### src/rtl/lfsr_step_engine.sv
// Galois LFSR step engine: synchronizes a 16-bit pad command bus, loads a seed,
// and advances the LFSR a commanded number of steps, exposing state[7:0] and busy.
module lfsr_step_engine #(
  parameter int               WIDTH    = 16,
  parameter logic [WIDTH-1:0] TAPS     = 16'hB400,
  parameter int               STEP_DIV = 1
) (
  input  logic        wb_clk_i,
  input  logic        wb_rst_ni,
  input  logic [15:0] cmd_i,
  output logic [7:0]  dout_o,
  output logic        busy_o,
  output logic        dbg_state_o
);

  localparam int DIVW = (STEP_DIV > 1) ? $clog2(STEP_DIV) : 1;

  typedef enum logic {
    IDLE = 1'b0,
    RUN  = 1'b1
  } state_e;

  localparam logic [1:0] OP_LOAD_LO = 2'b00;
  localparam logic [1:0] OP_LOAD_HI = 2'b01;
  localparam logic [1:0] OP_RUN     = 2'b10;
  localparam logic [1:0] OP_STOP    = 2'b11;

  state_e            r_fsm, w_fsm_nx;
  logic [15:0]       r_sync1, r_sync2;
  logic              r_strb_d;
  logic [WIDTH-1:0]  r_state, w_state_nx;
  logic [8:0]        r_left, w_left_nx;
  logic [DIVW-1:0]   r_div, w_div_nx;
  logic [7:0]        r_dout;

  logic              w_pulse;
  logic [1:0]        w_op;
  logic [7:0]        w_data;
  logic              w_div_wrap;
  logic [WIDTH-1:0]  w_stepped;
  logic [WIDTH-1:0]  w_load_val;
  logic              w_unused_bits;

  // Pulse fires on the first synchronized cycle the strobe reads high.
  assign w_pulse       = r_sync2[13] & ~r_strb_d;
  assign w_op          = r_sync2[15:14];
  assign w_data        = r_sync2[7:0];
  assign w_unused_bits = ^r_sync2[12:8];
  assign w_div_wrap    = (r_div == DIVW'(STEP_DIV - 1));
  assign w_stepped     = r_state[0] ? ((r_state >> 1) ^ TAPS) : (r_state >> 1);

  always_ff @(posedge wb_clk_i) begin
    if (!wb_rst_ni) begin
      r_sync1  <= '0;
      r_sync2  <= '0;
      r_strb_d <= 1'b0;
      r_fsm    <= IDLE;
      r_state  <= WIDTH'(1);
      r_left   <= '0;
      r_div    <= '0;
      r_dout   <= 8'h01;
    end else begin
      r_sync1  <= cmd_i;
      r_sync2  <= r_sync1;
      r_strb_d <= r_sync2[13];
      r_fsm    <= w_fsm_nx;
      r_state  <= w_state_nx;
      r_left   <= w_left_nx;
      r_div    <= w_div_nx;
      r_dout   <= r_state[7:0];
    end
  end

  always_comb begin
    w_fsm_nx   = r_fsm;
    w_state_nx = r_state;
    w_left_nx  = r_left;
    w_div_nx   = r_div;
    w_load_val = r_state;

    if (r_fsm == RUN) begin
      if (w_div_wrap) begin
        w_state_nx = w_stepped;
        w_left_nx  = r_left - 9'd1;
        w_div_nx   = '0;
        if (r_left == 9'd1) w_fsm_nx = IDLE;
      end else begin
        w_div_nx = r_div + DIVW'(1);
      end
    end

    // Busy is judged on the registered FSM, so a command landing on the
    // final step edge still sees RUN.
    if (w_pulse) begin
      case (w_op)
        OP_LOAD_LO, OP_LOAD_HI: begin
          if (r_fsm == IDLE) begin
            w_load_val = (w_op == OP_LOAD_LO) ? {r_state[WIDTH-1:8], w_data}
                                              : {w_data, r_state[7:0]};
            w_state_nx = (w_load_val == '0) ? WIDTH'(1) : w_load_val;
          end
        end
        OP_RUN: begin
          if (r_fsm == IDLE) begin
            w_fsm_nx  = RUN;
            w_left_nx = (w_data == 8'd0) ? 9'd256 : {1'b0, w_data};
            w_div_nx  = '0;
          end
        end
        OP_STOP: begin
          if (r_fsm == RUN) w_fsm_nx = IDLE;
        end
        default: ;
      endcase
    end
  end

  assign dout_o      = r_dout;
  assign busy_o      = (r_fsm == RUN);
  assign dbg_state_o = r_fsm;

endmodule
### config.mk
export PLATFORM = asap7
export DESIGN_NAME = lfsr_step_engine
export DESIGN_NICKNAME = d
export VERILOG_FILES = /design/src/rtl/lfsr_step_engine.sv
export SDC_FILE = /design/constraint.sdc
export NUM_CORES = 1
export LEC_CHECK = 0
export ABC_AREA = 1
export BUFFER_PORTS_ARGS = -buffer_cell BUFx2_ASAP7_75t_R
export CORE_ASPECT_RATIO = 1.5
export CORE_MARGIN = 0.5
export CORE_UTILIZATION = 40
export CORNER = TC
export DETAILED_ROUTE_END_ITERATION = 7
export PLACE_DENSITY = 0.7
export SYNTH_ARGS = -nofsm -noshare
export SYNTH_HDL_FRONTEND = slang
export SYNTH_SLANG_ARGS = --single-unit
### constraint.sdc
# times in ps, capacitances in fF
create_clock -name wb_clk_i -period 275 [get_ports wb_clk_i]
set_input_delay 13.75 -clock wb_clk_i [delete_from_list [all_inputs] [get_ports wb_clk_i]]
set_output_delay 13.75 -clock wb_clk_i [all_outputs]
set_load 1 [all_outputs]
### asap7_excerpts/config.mk
# Excerpt of asap7/config.mk
# The design's config.mk overrides what is set with ?=.
export DONT_USE_CELLS          = *x1p*_ASAP7* *xp*_ASAP7*
export DONT_USE_CELLS          += SDF* ICG*
export IO_PLACER_H             ?= M4
export IO_PLACER_V             ?= M5
export MIN_ROUTING_LAYER       ?= M2
export MIN_CLK_ROUTING_LAYER   ?= M4
export MAX_ROUTING_LAYER       ?= M7
### asap7_excerpts/tech.lef
# Excerpt of asap7/lef/asap7_tech_1x_201209.lef
LAYER M2
  TYPE ROUTING ;
  DIRECTION HORIZONTAL ;
  WIDTH 0.018 ;
  PITCH 0.045 0.036 ;
END M2
LAYER M3
  TYPE ROUTING ;
  DIRECTION VERTICAL ;
  PITCH 0.036 ;
  WIDTH 0.018 ;
END M3
LAYER M4
  TYPE ROUTING ;
  DIRECTION HORIZONTAL ;
  PITCH 0.048 ;
  WIDTH 0.024 ;
END M4
LAYER M5
  TYPE ROUTING ;
  DIRECTION VERTICAL ;
  PITCH 0.048 ;
  WIDTH 0.024 ;
END M5
LAYER M6
  TYPE ROUTING ;
  DIRECTION HORIZONTAL ;
  PITCH 0.064 ;
  WIDTH 0.032 ;
END M6
LAYER M7
  TYPE ROUTING ;
  DIRECTION VERTICAL ;
  PITCH 0.064 ;
  WIDTH 0.032 ;
  TYPE ROUTING ;
  DIRECTION VERTICAL ;
END M7
# Excerpt of asap7/lef/asap7sc7p5t_28_R_1x_220121a.lef
SITE asap7sc7p5t
  CLASS CORE ;
  SIZE 0.054 BY 0.270 ;
END asap7sc7p5t
### asap7_excerpts/setRC.tcl
# Excerpt of asap7/setRC.tcl
# Resistance in kohm and capacitance in fF, per um of wire. Final timing uses extracted values instead.
set_layer_rc -layer M2 -resistance 4.62311E-02 -capacitance 1.84542E-01
set_layer_rc -layer M3 -resistance 3.63251E-02 -capacitance 1.53955E-01
set_layer_rc -layer M4 -resistance 2.03083E-02 -capacitance 1.89434E-01
set_layer_rc -layer M5 -resistance 1.93005E-02 -capacitance 1.71593E-01
set_layer_rc -layer M6 -resistance 1.18619E-02 -capacitance 1.76146E-01
set_layer_rc -layer M7 -resistance 1.25311E-02 -capacitance 1.47030E-01
set_wire_rc -signal -resistance 3.23151E-02 -capacitance 1.73323E-01
set_wire_rc -clock -resistance 5.13971E-02 -capacitance 1.44549E-01
### asap7_excerpts/cells.lib
/* An excerpt, not the whole library; the values are those that the flow read. Cells: for some kinds
   of gate, the type with the most total area after synthesis (run 1). It also covers part of the
   worst setup path after layout (run 1). Some of that path's arcs have their delay table, in full.
   Further tables are examples, with their first few index points only. All files have the units and
   conditions of the first. Other cells, attributes and tables are omitted. */
/* asap7/lib/NLDM/asap7sc7p5t_AO_RVT_TT_nldm_211120.lib.gz */
library (asap7sc7p5t_AO_RVT_TT_nldm_211120) {
  delay_model : table_lookup;
  capacitive_load_unit (1,ff);
  leakage_power_unit : "1pW";
  time_unit : "1ps";
  voltage_unit : "1V";
  input_threshold_pct_fall : 50;
  input_threshold_pct_rise : 50;
  nom_temperature : 25;
  nom_voltage : 0.7;
  output_threshold_pct_fall : 50;
  output_threshold_pct_rise : 50;
  slew_lower_threshold_pct_fall : 10;
  slew_lower_threshold_pct_rise : 10;
  slew_upper_threshold_pct_fall : 90;
  slew_upper_threshold_pct_rise : 90;
  operating_conditions (PVT_0P7V_25C) {
    process : 1;
    temperature : 25;
    voltage : 0.7;
  }
  lu_table_template (delay_template_7x7_x1) {
    variable_1 : input_net_transition;
    variable_2 : total_output_net_capacitance;
  }
  cell (AOI21x1_ASAP7_75t_R) {
    area : 0.11664;
    leakage_power () {
      value : 126.959;
    }
    pin (Y) {
      direction : output;
      function : "(!A1 * !B) + (!A2 * !B)";
      timing () {
        related_pin : "A2";
        timing_sense : negative_unate;
        timing_type : combinational;
        cell_rise (delay_template_7x7_x1) {
          index_1 ("5, 10, 20, 40, 80, 160, 320");
          index_2 ("0.36, 0.72, 1.44, 2.88, 5.76, 11.52, 23.04");
          values ( \
            "8.81627, 10.2534, 13.0825, 18.6841, 29.846, 52.1161, 96.6249", \
            "10.205, 11.6247, 14.4887, 20.0967, 31.2791, 53.5571, 98.0454", \
            "12.4691, 14.1163, 17.1697, 22.8172, 33.9947, 56.2696, 100.784", \
            "15.6743, 17.6764, 21.3561, 27.8388, 39.3208, 61.6117, 106.311", \
            "20.0445, 22.7222, 27.3163, 35.4464, 48.9634, 72.4076, 117.14", \
            "26.1347, 29.6034, 35.6474, 46.218, 63.007, 91.2883, 138.723", \
            "35.3782, 39.8761, 47.9934, 61.3944, 83.2175, 118.549, 175.997" \
          );
        }
      }
    }
    pin (A1) {
      direction : input;
      capacitance : 1.11252;
    }
    pin (A2) {
      direction : input;
      capacitance : 0.963289;
    }
    pin (B) {
      direction : input;
      capacitance : 1.13437;
    }
  }
}
/* asap7/lib/NLDM/asap7sc7p5t_INVBUF_RVT_TT_nldm_220122.lib.gz */
library (asap7sc7p5t_INVBUF_RVT_TT_nldm_211120) {
  cell (INVx1_ASAP7_75t_R) {
    area : 0.04374;
    leakage_power () {
      value : 51.1588;
    }
    pin (Y) {
      direction : output;
      function : "!A";
    }
    pin (A) {
      direction : input;
      capacitance : 0.619928;
    }
  }
}
/* asap7/lib/NLDM/asap7sc7p5t_SEQ_RVT_TT_nldm_220123.lib */
library (asap7sc7p5t_SEQ_RVT_TT_nldm_220123) {
  lu_table_template (delay_template_7x7) {
    variable_1 : input_net_transition;
    variable_2 : total_output_net_capacitance;
  }
  power_lut_template (passive_power_template_7x1) {
    variable_1 : input_transition_time;
  }
  cell (DFFHQNx1_ASAP7_75t_R) {
    area : 0.2916;
    leakage_power () {
      value : 229.737;
    }
    pin (QN) {
      direction : output;
      function : "IQN";
      timing () {
        related_pin : "CLK";
        timing_sense : non_unate;
        timing_type : rising_edge;
        cell_rise (delay_template_7x7) {
          index_1 ("5, 10, 20, 40, 80, 160, 320");
          index_2 ("0.72, 1.44, 2.88, 5.76, 11.52, 23.04, 46.08");
          values ( \
            "46.8856, 51.7585, 59.6949, 73.0025, 96.6372, 142.289, 233.065", \
            "48.6113, 53.4897, 61.4278, 74.7336, 98.3684, 144.016, 234.801", \
            "51.8696, 56.7494, 64.6866, 77.9935, 101.628, 147.28, 238.056", \
            "57.2704, 62.1524, 70.0953, 83.3979, 107.046, 152.682, 243.462", \
            "64.7174, 69.5804, 77.5282, 90.8352, 114.478, 160.117, 250.894", \
            "74.8327, 79.7006, 87.6505, 100.964, 124.6, 170.263, 261.046", \
            "88.0252, 92.9301, 100.866, 114.184, 137.832, 183.475, 274.383" \
          );
        }
      }
    }
    pin (CLK) {
      direction : input;
      capacitance : 0.474736;
      internal_power () {
        when : "(!D * !QN)";
        fall_power (passive_power_template_7x1) {
          index_1 ("5, 10, 20");
          values ( \
            "0.573837, 0.570405, 0.564506" \
          );
        }
      }
    }
    pin (D) {
      direction : input;
      capacitance : 0.558822;
    }
    ff (IQN,IQNN) {
      clocked_on : "CLK";
      next_state : "!D";
    }
  }
}
/* asap7/lib/NLDM/asap7sc7p5t_SIMPLE_RVT_TT_nldm_211120.lib.gz */
library (asap7sc7p5t_SIMPLE_RVT_TT_nldm_211120) {
  lu_table_template (delay_template_7x7_x1) {
    variable_1 : input_net_transition;
    variable_2 : total_output_net_capacitance;
  }
  cell (NOR2x1_ASAP7_75t_R) {
    area : 0.08748;
    leakage_power () {
      value : 82.0628;
    }
    pin (Y) {
      direction : output;
      function : "(!A * !B)";
    }
    pin (A) {
      direction : input;
      capacitance : 1.00136;
    }
    pin (B) {
      direction : input;
      capacitance : 1.01718;
    }
  }
  cell (NOR2x2_ASAP7_75t_R) {
    area : 0.1458;
    pin (Y) {
      direction : output;
      function : "(!A * !B)";
      timing () {
        related_pin : "A";
        timing_sense : negative_unate;
        timing_type : combinational;
        cell_fall (delay_template_7x7_x1) {
          index_1 ("5, 10, 20, 40, 80, 160, 320");
          index_2 ("1.44, 2.88, 5.76, 11.52, 23.04, 46.08, 92.16");
          values ( \
            "8.76278, 11.2455, 16.0231, 25.4734, 44.2764, 81.7924, 156.787", \
            "10.4477, 12.9059, 17.7242, 27.2258, 45.9804, 83.4659, 158.431", \
            "13.5865, 16.426, 21.2654, 30.7164, 49.3939, 86.9304, 161.945", \
            "18.053, 21.9103, 27.9938, 37.7915, 56.8479, 94.0475, 168.771", \
            "24.284, 29.2631, 37.7358, 50.7992, 71.1425, 108.77, 183.167", \
            "32.8852, 39.7277, 51.1371, 69.0059, 96.1744, 137.75, 212.391", \
            "44.9719, 53.9471, 69.1675, 93.7369, 130.099, 186.405, 269.296" \
          );
        }
      }
    }
    pin (A) {
      direction : input;
      capacitance : 1.93079;
    }
    pin (B) {
      direction : input;
      capacitance : 2.05083;
    }
  }
}
Cells and area after synthesis (run 1), for the excerpt's cell types
{ "synth_cell_usage": {"columns": ["cell_type", "count", "total_area_um2"], "rows": [
  ["DFFHQNx1", 58, 16.913],
  ["NOR2x1", 53, 4.636],
  ["AOI21x1", 23, 2.683],
  ["INVx1", 45, 1.968],
  ["NOR2x2", 9, 1.312],
  ["types not in the excerpt (25)", 130, 14.084],
  ["total", 318, 41.597]
]} }

Slew, load and delay along the final worst setup path (run 1)
With extracted wires. A load is pins plus wire; the timer also models wire resistance, so a delay can differ from the table's value at that load.
{ "layout_path_start": {"kind": "register to register", "launch_clock_arrival_ps": 60.5} }
{ "layout_path_arcs": {"columns": ["cell_type", "pins", "edges", "wire_delay_in_ps", "input_transition_ps", "load_cap_fF", "arc_delay_ps"], "rows": [
  ["DFFHQNx1", "CLK to QN", "rise to rise", 0.0, 20.0, 6.56, 81.0],
  ["NOR2x2", "A to Y", "rise to fall", 0.5, 69.4, 8.33, 40.0],
  ["AND3x4", "A to Y", "fall to fall", 1.0, 47.7, 4.93, 40.1],
  ["NAND2x2", "B to Y", "fall to rise", 0.6, 16.7, 4.47, 18.9],
  ["NOR2x1", "B to Y", "rise to fall", 0.3, 27.4, 2.14, 19.3],
  ["XOR2x2", "A to Y", "fall to fall", 0.2, 23.0, 1.00, 30.6],
  ["AOI21x1", "A2 to Y", "fall to rise", 0.1, 10.4, 0.67, 11.5]
]} }
{ "layout_capture": {"arrival_time_ps": 304.4, "t_required_ps": 325.8, "path_slack_ps": 21.4} }

==> results of run 1 <==
==> report_power, final <==
group / internal, W / switching, W / total [W] / leakage [nW]
sequential: 0.000258 / 0.00000588 / 0.000264 / 12.9
clock: 0.000101 / 0.0000926 / 0.000193 / 2.11
combinational: 0.0000322 / 0.0000414 / 0.0000736 / 27.8
==> kinds of logic after synthesis <==
| kind of cell | share of synthesized area, % |
|---|---|
| AO/OA/AOI/OAI | 21.3 |
| XOR/XNOR | 1.54 |
| buffers and inverters | 9.46 |
| flip-flops | 40.7 |
| AND/OR/NAND/NOR | 27.0 |
==> registers in the layout, summed over array words and instances (netlist names) <==
register  count
r_state      16
r_sync1      11
r_sync2      11
r_left        9
dout_o        8
busy_o        1
r_div         1
r_strb_d      1
==> cell usage after synthesis <==
master,instances,area share [%]
BUFx6f,2,0.70
AOI211x1,1,0.42
DFFHQNx1,58,41
BUFx2,7,1.2
AO22x2,1,0.35
BUFx12f,3,1.9
OA211x2,1,0.28
OA22x2,1,0.35
AND2x2,15,3.2
NOR2x2,9,3.2
BUFx4f,2,0.56
NAND2x1,16,3.4
AND4x1,4,0.98
OAI21x1,7,2.0
NAND3x1,3,1.2
AOI22x1,10,3.5
BUFx3,1,0.21
AO22x1,1,0.32
OA21x2,15,3.7
XOR2x2,3,1.2
INVx1,45,4.7
XNOR2x2,1,0.39
AOI21x1,23,6.4
NOR2x1,53,11
NAND2x2,3,1.1
AND3x1,8,1.7
AND3x4,1,0.49
AO21x1,19,4.0
INVx2,1,0.14
OR3x1,4,0.84
==> critical path, cell delays in order (launching register included) <==
cell and delay, ps:
DFFHQNx1 81, NOR2x2 40, AND3x4 40, NAND2x2 19
NOR2x1 19, XOR2x2 31, AOI21x1 12
==> metal layers <==
metal	vias up	global-route usage [%]	part of all wire, %
M3	81	16.5	58
M4	22	2.24	4.2
M1	1117	-	-
M5	0	2.87	3.1
M2	1351	12.6	34
M7	-	0	0
M6	0	0	0
==> through the flow <==
| step | hold slack [ps] | power (W) | util [%] | instances |
|---|---|---|---|---|
| after floorplan | 19.8 | 0.000334 | - | 318 |
| after global placement | 36.4 | 0.000341 | 43.7 | 426 |
| after detailed placement | 36.4 | 0.000341 | 43.7 | 426 |
| after CTS | 1.34 | 0.000533 | 47.0 | 464 |
| after global routing | 0.266 | 0.000545 | 47.2 | 466 |
| final | 4.07 | 0.000530 | 47.2 | 466 |
==> worst max-delay path by stage <==
stage / cells after the start / slack (ps) / start / endpoint
after floorplan: 6 / 30 / busy_o / r_left[8]
after global placement: 6 / 20 / busy_o / r_left[8]
after detailed placement: 6 / 18 / busy_o / r_left[8]
after CTS: 6 / 22 / busy_o / r_left[8]
after global routing: 6 / 13 / r_sync2[15] / r_left[7]
final: 6 / 21 / busy_o / r_left[8]
==> area by class of cell <==
cell class | instances | area [sq um] | share of cell area, %
Sequential cell | 58 | 16.9 | 35.0
Clock inverter | 3 | 0.248 | 0.512
Multi-Input combinational cell | 199 | 20.7 | 42.9
Inverter | 46 | 2.03 | 4.19
Timing Repair Buffer | 56 | 4.33 | 8.95
Clock buffer | 12 | 1.44 | 2.98
Tap cell | 92 | 2.68 | 5.54
==> results.md, run 1 <==
* FF-to-FF setup slack at 21 ps
* Share of layout cells above drive strength 1 at 32.6%
* Period utilization at 92.2%
* Tot GR Track Use at 7.10%
* Row count at 46
* Post-DRT Antenna Nets at 0
* Sink Count at 58
* Hold endpoint: r_sync1[15]
* Reg2reg start: busy_o
* Clock slew at reported path FFs at 20 ps
* M3 routed WL at 379 um
* Post-Synthesis Cell Area at 41.6 sq um
* Signal arrival time at the worst endpoint at 304 ps
* Hold-fix buffers, CTS at 23
* CP max FO at 8
* Wire length of the first global-routing pass at 1110 um
* Input/output buffers at 22
* Grt ovf at 0
* Final WL at 650 um
* Setup WS post-layout at 21.4 ps
* CTS tree: built
* Clock Tree Root: BUFx4
* RR Endpoint: r_left[8]
* Flops & latches, synth at 58
* Crit start category: flop
* DRC viols at 0
* Final-report setup violation count at 0
* Post-cts sizing count at 0
* Unrepaired setup endpoints after global routing: false
* Hold depth at 4
* N_diodes at 0
* Final hold viol count at 0
* Worst EP required at 326 ps
* Area post-placement at 44.9 sq um
* IO Count at 28
* Die W at 9.33 um
* Syn_nets at 336
* Slew @ Worst Pin at 69.4 ps
* Routed M2 length at 223 um
* Total CTS buffers at 9
* HPWL Detailed at 481 um
* Drt pass-1 iters at 2
* Mapped Cells at 318
* Fmax at 3940 MHz
* CP endpoint kind: flop
* RePlAce Congestion at 0.516
* Commonest non-fill, non-tap cell in the layout: DFFHQNx1
* Peak VDD IR at 2300 uV
* Post-CTS Repair Setup Buffers at 0
* Pin count of the biggest net entering global routing at 26
* Core Area at 103 sq um
* Die area at 126 sq um
* Lkg Pwr at 42.8 nW
* DR iter-0 viols at 21
* Pre-CTS setup slack at 17.8 ps
* Avg WL per Cell at 1.39 um
* Worst Skew at 3.13 ps
* Vias at 2571
* Fillers at 538
* Worst slew margin at 78.3%
* Initial Utilization at 40.5%
* Worst Hold Class: in -> reg
* Synth Warn # at 1
* Synthesized area per cell at 0.131 sq um
* Max H-tree Level at 3
* Fin Setup TNS at 0 ps
* Pwr dens at 11000 nW/um^2
* Status: completed
* MaxCap Viol Count at 0
* Sequential cell area fraction in the yosys report at 40.7%
* R2R depth at 6
* Hold path start: cmd_i[15]
* Crit path kind: reg -> reg
* Area grow syn2layout at 16.3%
* Cell variety after synth at 30
* Vias in the first global route at 2612
* Final-report max-slew violation count at 0
* Die height at 13.5 um
* Finished Cell Area at 48.4 sq um
* Commonest cells after routing, fill and taps aside: DFFHQNx1, NOR2x1, BUFx2
* Nets at 388
* M4 wire length at 27 um
* Tmin final at 254 ps
* Clock latency on the worst-skew pair at 61 ps
* Via density at 5.52
* Max clock buf depth at 2
Power figures use the tool's default switching activity.
==> run 2, diff against run 1 <==
--- a/config.mk
+++ b/config.mk
@@ -5,14 +5,14 @@
 export SDC_FILE = /design/constraint.sdc
 export NUM_CORES = 1
 export LEC_CHECK = 0
-export ABC_AREA = 1
+export ABC_AREA = 0
 export BUFFER_PORTS_ARGS = -buffer_cell BUFx2_ASAP7_75t_R
 export CORE_ASPECT_RATIO = 1.5
 export CORE_MARGIN = 0.5
 export CORE_UTILIZATION = 40
 export CORNER = TC
 export DETAILED_ROUTE_END_ITERATION = 7
-export PLACE_DENSITY = 0.7
+export PLACE_DENSITY = 0.71
 export SYNTH_ARGS = -nofsm -noshare
 export SYNTH_HDL_FRONTEND = slang
 export SYNTH_SLANG_ARGS = --single-unit
==> results.md, run 2 <==
* Status: completed
* Share of layout cells above drive strength 1 at 41.9% (+9.3 points)
* Sink Count at 58 (unchanged)
* Hold path start: cmd_i[3]
* Wire length of the first global-routing pass at 1040 um (-6.1%)
* Worst Skew at 3.73 ps (+0.596 ps)
* Pin count of the biggest net entering global routing at 32 (+23%)
* Max clock buf depth at 2 (unchanged)
* Cell variety after synth at 28 (-6.7%)
* Crit path kind: reg -> reg
* Top cell types by occurrence after synthesis: DFFHQNx1, AND2x2, INVx1, NOR2x1, OA21x2
* Total CTS buffers at 9 (unchanged)
* Area post-placement at 41.1 sq um (-8.4%)
* Post-Synthesis Cell Area at 36.8 sq um (-12%)
* Period utilization at 90.4% (-1.8 points)
* Fmax at 4020 MHz (+2.0%)
* Sw Ratio at 22.4% (-4.0 points)
* Slew @ Worst Pin at 119 ps (+49.8 ps)
* Worst Hold Class: in -> reg
* Lkg Pwr at 42.4 nW (-0.98%)
* Initial Utilization at 40.8% (+0.23 points)
* Storage cell area at 16.9 sq um (unchanged)
* Regs by FF count: r_state (16), r_sync1 (11), r_sync2 (11)
* N_diodes at 0 (unchanged)
* Worst EP required at 323 ps (-2 ps)
* Vias in the first global route at 2364 (-9.5%)
* Top cell type's share of synthesized area at 46.0% (+5.3 points)
* Finished Cell Area at 44.4 sq um (-8.3%)
* Fin Setup TNS at 0 ps (unchanged)
* Synth Warn # at 1 (unchanged)
* Peak VDD IR at 2580 uV (+12%)
* Clock Tree Root: BUFx4
* CTS tree: built
* Area of the multi-input gates at 17.0 sq um (-18%)
* Worst Setup SP: r_sync2[15]
* Final WL at 617 um (-5.1%)
* M3 routed WL at 338 um (-11%)
* Main area contributors after synthesis: DFFHQNx1, AND2x2, INVx1
* Drt pass-1 iters at 2 (unchanged)
* M4 wire length at 33 um (+22%)
* Die W at 8.83 um (-5.3%)
* Part of the power in the clock network at 38.2% (+1.8 points)
* Tot GR Track Use at 7.55% (+0.45 points)
* Core Area at 90.3 sq um (-12%)
* Post-DRT Antenna Nets at 0 (unchanged)
* Max H-tree Level at 3 (unchanged)
* CP Buf/Inv Count at 2 (+2)
* Area grow syn2layout at 20.6%
* MaxCap Viol Count at 0 (unchanged)
* Crit start category: flop
* Final hold viol count at 0 (unchanged)
* Gate power share at 9.3% (-4.6 points)
* Signal arrival time at the worst endpoint at 297 ps (-7 ps)
* Syn_nets at 294 (-13%)
* RePlAce Congestion at 0.511 (-0.89%)
* Clock latency on the worst-skew pair at 61 ps (about the same)
* Reg power frac at 52.6% (+2.9 points)
* Top-count cell post-synth: DFFHQNx1
* Mapped Cells at 276 (-13%)
* Internal at 0.000386 W (-1.2%)
* Reg2reg start: r_sync2[15]
* CP max-delay cell: OR5x1
* CP endpoint kind: flop
* Predominant post-synthesis flop cell: DFFHQNx1
* Worst path cell trace: INVx1, OR5x1, BUFx6f, OAI22x1, OA21x2
* Die area at 113 sq um (-11%)
* Unrepaired setup endpoints after global routing: false
* Flops & latches, synth at 58 (unchanged)
* Largest Register: r_state
* Post-synthesis cell type with the largest combined area: DFFHQNx1
* HPWL Detailed at 436 um (-9.4%)
* Pwr dens at 11200 nW/um^2 (+2.2%)
* Overall power at 0.000497 W (-6.3%)
* DRC viols at 0 (unchanged)
* Crit path largest cell delay at 71 ps (-10 ps)
* Row count at 43 (-6.5%)
* Fillers at 465 (-14%)
* Vias at 2409 (-6.3%)
* DR iter-0 viols at 47 (+120%)
* Final-report max-slew violation count at 0 (unchanged)
* Input/output buffers at 22 (unchanged)
* CP max FO at 6 (-2)
* Post-synth ARST share at 0% (unchanged)
* Top Family by Delay on Critical Path: simple AND/OR/NAND/NOR gates
* Die height at 12.7 um (-5.5%)
* Commonest cells after routing, fill and taps aside: DFFHQNx1, BUFx2, AND2x2
* Sequential cell area fraction in the yosys report at 46.0% (+5.3 points)
* Clock slew at reported path FFs at 19 ps (about the same)
* Synthesized area per cell at 0.133 sq um (+1.9%)
* Max FFs per register at 16 (unchanged)
* Via density at 5.74 (+4.0%)
* Tmin final at 249 ps (-4.98 ps)
* Final-report setup violation count at 0 (unchanged)
* Avg WL per Cell at 1.47 um (+5.3%)
* Worst slew margin at 62.7% (-16 points)
* Commonest non-fill, non-tap cell in the layout: DFFHQNx1
* Psw at 0.000111 W (-20%)
* Nets at 348 (-10%)
* Grt ovf at 0 (unchanged)
* Routed M2 length at 224 um (+0.45%)
* IO Count at 28 (unchanged)
-- run 2: cell families (layout without fill, tap and decap cells) --
group	Yosys count	after routing	share of synthesized area, %
buffers and inverters	53	111	7.81
XOR/XNOR	7	7	3.05
AO/OA/AOI/OAI	57	57	17.5
flip-flops	58	58	46.0
AND/OR/NAND/NOR	101	101	25.7
-- run 2: worst paths after layout --
kind                            depth (start not counted)         end  slack, ps
worst max-delay path                                    5  r_state[9]         26
worst min-delay path                                    4  r_sync1[3]          4
worst max register to register                          5  r_state[9]         26
worst min register to register                          2  r_sync2[4]         58
-- run 2: worst reg2reg max path: cells and delay by family, from the launching register on --
| family | cells | stage delay [ps] |
|---|---|---|
| and+or+nand+nor | 1 | 71 |
| AOI/OAI and AO/OA | 2 | 40 |
| buffers and inverters | 2 | 55 |
| DFF | 1 | 71 |
-- run 2: layer usage --
metal / vias up / share of wire, % / track usage [%]
M1: 1036 / - / -
M2: 1272 / 36 / 14.4
M3: 76 / 55 / 16.2
M4: 25 / 5.3 / 2.28
M5: 0 / 3.4 / 3.68
M6: 0 / 0 / 0
M7: - / 0 / 0
-- run 2: cell type report --
| type | instances | area share [%] |
|---|---|---|
| Clock buffer | 14 | 3.58 |
| Inverter | 39 | 3.94 |
| Clock inverter | 1 | 0.164 |
| Multi-Input combinational cell | 165 | 38.4 |
| Timing Repair Buffer | 57 | 10.2 |
| Sequential cell | 58 | 38.1 |
| Tap cell | 86 | 5.65 |
-- run 2: per-stage QoR --
stage / utilization, % / instances / setup slack (ps) / hold slack, ps
CTS: 49.1 / 420 / 26.1 / 1.77
global route: 49.1 / 420 / 18.3 / 0.167
finish: 49.1 / 420 / 26.4 / 3.86
floorplan: - / 276 / 37.0 / 19.8
detailed placement: 45.5 / 383 / 24.2 / 36.5
global placement: 45.5 / 383 / 26.8 / 36.3
-- run 2: timing repair --
item / 4_1_cts / 5_1_grt
hold buffers: 22 / 0
endpoints found under the hold margin: 11 / 0
setup buffers: 0 / 0
resized for setup: 0 / 0
-- run 2: power by group through the flow --
stage               combinational (W)  clock [W]  sequential (W)
finish                      0.0000461   0.000190        0.000261
global route                0.0000482   0.000200        0.000261
CTS                         0.0000460   0.000193        0.000261
detailed placement          0.0000409          0        0.000271
global placement            0.0000405          0        0.000271
floorplan                   0.0000333          0        0.000270
==> run 3, diff against run 2 <==
--- a/config.mk
+++ b/config.mk
@@ -7,12 +7,14 @@
 export LEC_CHECK = 0
 export ABC_AREA = 0
 export BUFFER_PORTS_ARGS = -buffer_cell BUFx2_ASAP7_75t_R
+export CELL_PAD_IN_SITES_DETAIL_PLACEMENT = 1
+export CELL_PAD_IN_SITES_GLOBAL_PLACEMENT = 2
 export CORE_ASPECT_RATIO = 1.5
 export CORE_MARGIN = 0.5
-export CORE_UTILIZATION = 40
+export CORE_UTILIZATION = 39
 export CORNER = TC
 export DETAILED_ROUTE_END_ITERATION = 7
-export PLACE_DENSITY = 0.71
+export PLACE_DENSITY = 0.81
 export SYNTH_ARGS = -nofsm -noshare
 export SYNTH_HDL_FRONTEND = slang
 export SYNTH_SLANG_ARGS = --single-unit
==> results.md, run 3 (synthesized netlist as in run 2, its figures left out) <==
* RR Endpoint: r_left[6]
* Reg2reg start: r_left[3]
* Hold path start: cmd_i[15]
* Period utilization at 89.9% (-0.52 points)
* Avg WL per Cell at 1.66 um (+13%)
* Final WL at 699 um (+13%)
* Placed cell count at 383 (unchanged)
* Pin count of the biggest net entering global routing at 38 (+19%)
* Tmin final at 247 ps (-1.44 ps)
* Nets at 350 (+0.57%)
* Area of the multi-input gates at 17.0 sq um (unchanged)
* Via density at 5.91 (+3.0%)
* Overall power at 0.000502 W (+0.96%)
* R2R depth at 5 (unchanged)
* Post-CTS Repair Setup Buffers at 0 (unchanged)
* Max Used Layer: M5
* Final cell count without fillers at 422 (+0.48%)
* Worst EP required at 331 ps (+8 ps)
* Commonest cells after routing, fill and taps aside: DFFHQNx1, BUFx2, AND2x2
* Clock Tree Root: BUFx4
* Die area at 115 sq um (+2.3%)
* Lkg Pwr at 42.2 nW (-0.32%)
* Commonest non-fill, non-tap cell in the layout: DFFHQNx1
* Status: completed
* Max FFs per register at 16 (unchanged)
* Vias in the first global route at 2518 (+6.5%)
* Initial Utilization at 40.2% (-0.56 points)
* DRC viols at 0 (unchanged)
* Storage cell area at 16.9 sq um (unchanged)
* Fin Setup TNS at 0 ps (unchanged)
* Area grow syn2layout at 20.7%
* CP max FO at 7 (+1)
* Unrepaired setup endpoints after global routing: false
* Peak VDD IR at 3120 uV (+21%)
* Largest Register: r_state
* Sink Count at 58 (unchanged)
* Signal arrival time at the worst endpoint at 303 ps (+6 ps)
* Worst Hold Class: in -> reg
* RePlAce Congestion at 0.516 (+0.98%)
* Worst Skew at 3.60 ps (-0.126 ps)
* Setup WS post-layout at 27.8 ps (+1.44 ps)
* Final hold viol count at 0 (unchanged)
* M3 routed WL at 384 um (+14%)
* Max H-tree Level at 3 (unchanged)
* Pre-CTS setup slack at 30.4 ps (+6.25 ps)
* CP endpoint kind: flop
* Regs by FF count: r_state (16), r_sync1 (11), r_sync2 (11)
* Post-DRT Antenna Nets at 0 (unchanged)
* CTS tree: built
* Crit path kind: reg -> reg
* Slew @ Worst Pin at 131 ps (+12.1 ps)
* Hold depth at 4 (unchanged)
* N_diodes at 0 (unchanged)
* Die W at 8.93 um (+1.1%)
* IO Count at 28 (unchanged)
* Row count at 43 (unchanged)
* Routed M2 length at 266 um (+19%)
* M4 wire length at 32 um (-3.0%)
* Fillers at 620 (+33%)
* Fmax at 4050 MHz (+0.58%)
* Grt ovf at 0 (unchanged)
* Core Area at 91.5 sq um (+1.4%)
* Vias at 2494 (+3.5%)
* MaxCap Viol Count at 0 (unchanged)
* Max clock buf depth at 2 (unchanged)
* Crit start category: flop
* Drt pass-1 iters at 3 (+1)
* Clock latency on the worst-skew pair at 61 ps (about the same)
* Clock slew at reported path FFs at 20 ps (about the same)
* Input/output buffers at 22 (unchanged)
* Die height at 12.9 um (+1.2%)
* Total CTS buffers at 9 (unchanged)
* Pwr dens at 11300 nW/um^2 (+0.83%)
* Final-report max-slew violation count at 0 (unchanged)
* Tot GR Track Use at 8.26% (+0.71 points)
* Wire length of the first global-routing pass at 1150 um (+11%)
* Hold endpoint: r_sync1[15]
* HPWL Detailed at 493 um (+13%)
* FF-to-FF setup slack at 28 ps (about the same)
* DR iter-0 viols at 31 (-34%)
* Worst slew margin at 59.0% (-3.8 points)
* Final-report setup violation count at 0 (unchanged)
* Share of layout cells above drive strength 1 at 42.3% (+0.35 points)
## run 3: cell types whose count changed in the layout (fill, tap and decap cells not counted)
| cell | before | now |
|---|---|---|
| INVx5 | 0 | 1 |
| BUFx6f | 3 | 1 |
| BUFx3 | 10 | 12 |
| INVx3 | 1 | 2 |
## run 3: per-layer routing
layer / GRT usage [%] / vias up
M7: 0 / -
M6: 0 / 0
M5: 2.74 / 0
M4: 2.66 / 21
M3: 18.2 / 72
M2: 16.3 / 1361
M1: - / 1040
## run 3: how the worst max path moves through the flow
stage	startpoint	endpoint	cells past startpoint
final	r_left[3]	r_left[6]	5
after global routing	r_left[3]	r_left[6]	5
after CTS	r_left[3]	r_left[6]	5
after detailed placement	busy_o	r_state[15]	5
after global placement	busy_o	r_state[11]	5
after floorplan	busy_o	r_left[6]	5
## run 3: cell type report
cell class / count / area share (%)
timing repair buffer: 59 / 10.2
tap: 86 / 5.64
inverter: 39 / 3.94
multi-input combinational: 165 / 38.3
clock buffer: 12 / 3.25
clock inverter: 3 / 0.558
sequential: 58 / 38.1
## run 3: worst max-delay path, stage by stage (launching register included)
cell and delay, ps:
DFFHQNx1 65, AND2x2 29, AND5x2 51, AND3x1 30, XNOR2x2 35, OA211x2 31
## run 3: timing repair
item	CTS	global route
endpoints found under the hold margin	11	2
hold buffers	22	2
setup endpoints to repair	0	0
resized for setup	0	0
## run 3: stage by stage
step | cell area (sq um) | util, % | hold slack, ps
global placement | 41.0 | 44.8 | 36.3
CTS | 44.3 | 48.4 | 1.98
global route | 44.4 | 48.5 | 0.111
floorplan | 36.8 | - | 19.8
finish | 44.4 | 48.5 | 3.21
detailed placement | 41.0 | 44.8 | 36.6
## run 3: power breakdown
| part | internal [W] | total, W | switching (W) |
|---|---|---|---|
| clock network | 0.000101 | 0.000194 | 0.0000932 |
| registers | 0.000255 | 0.000261 | 0.00000565 |
| logic | 0.0000264 | 0.0000471 | 0.0000207 |
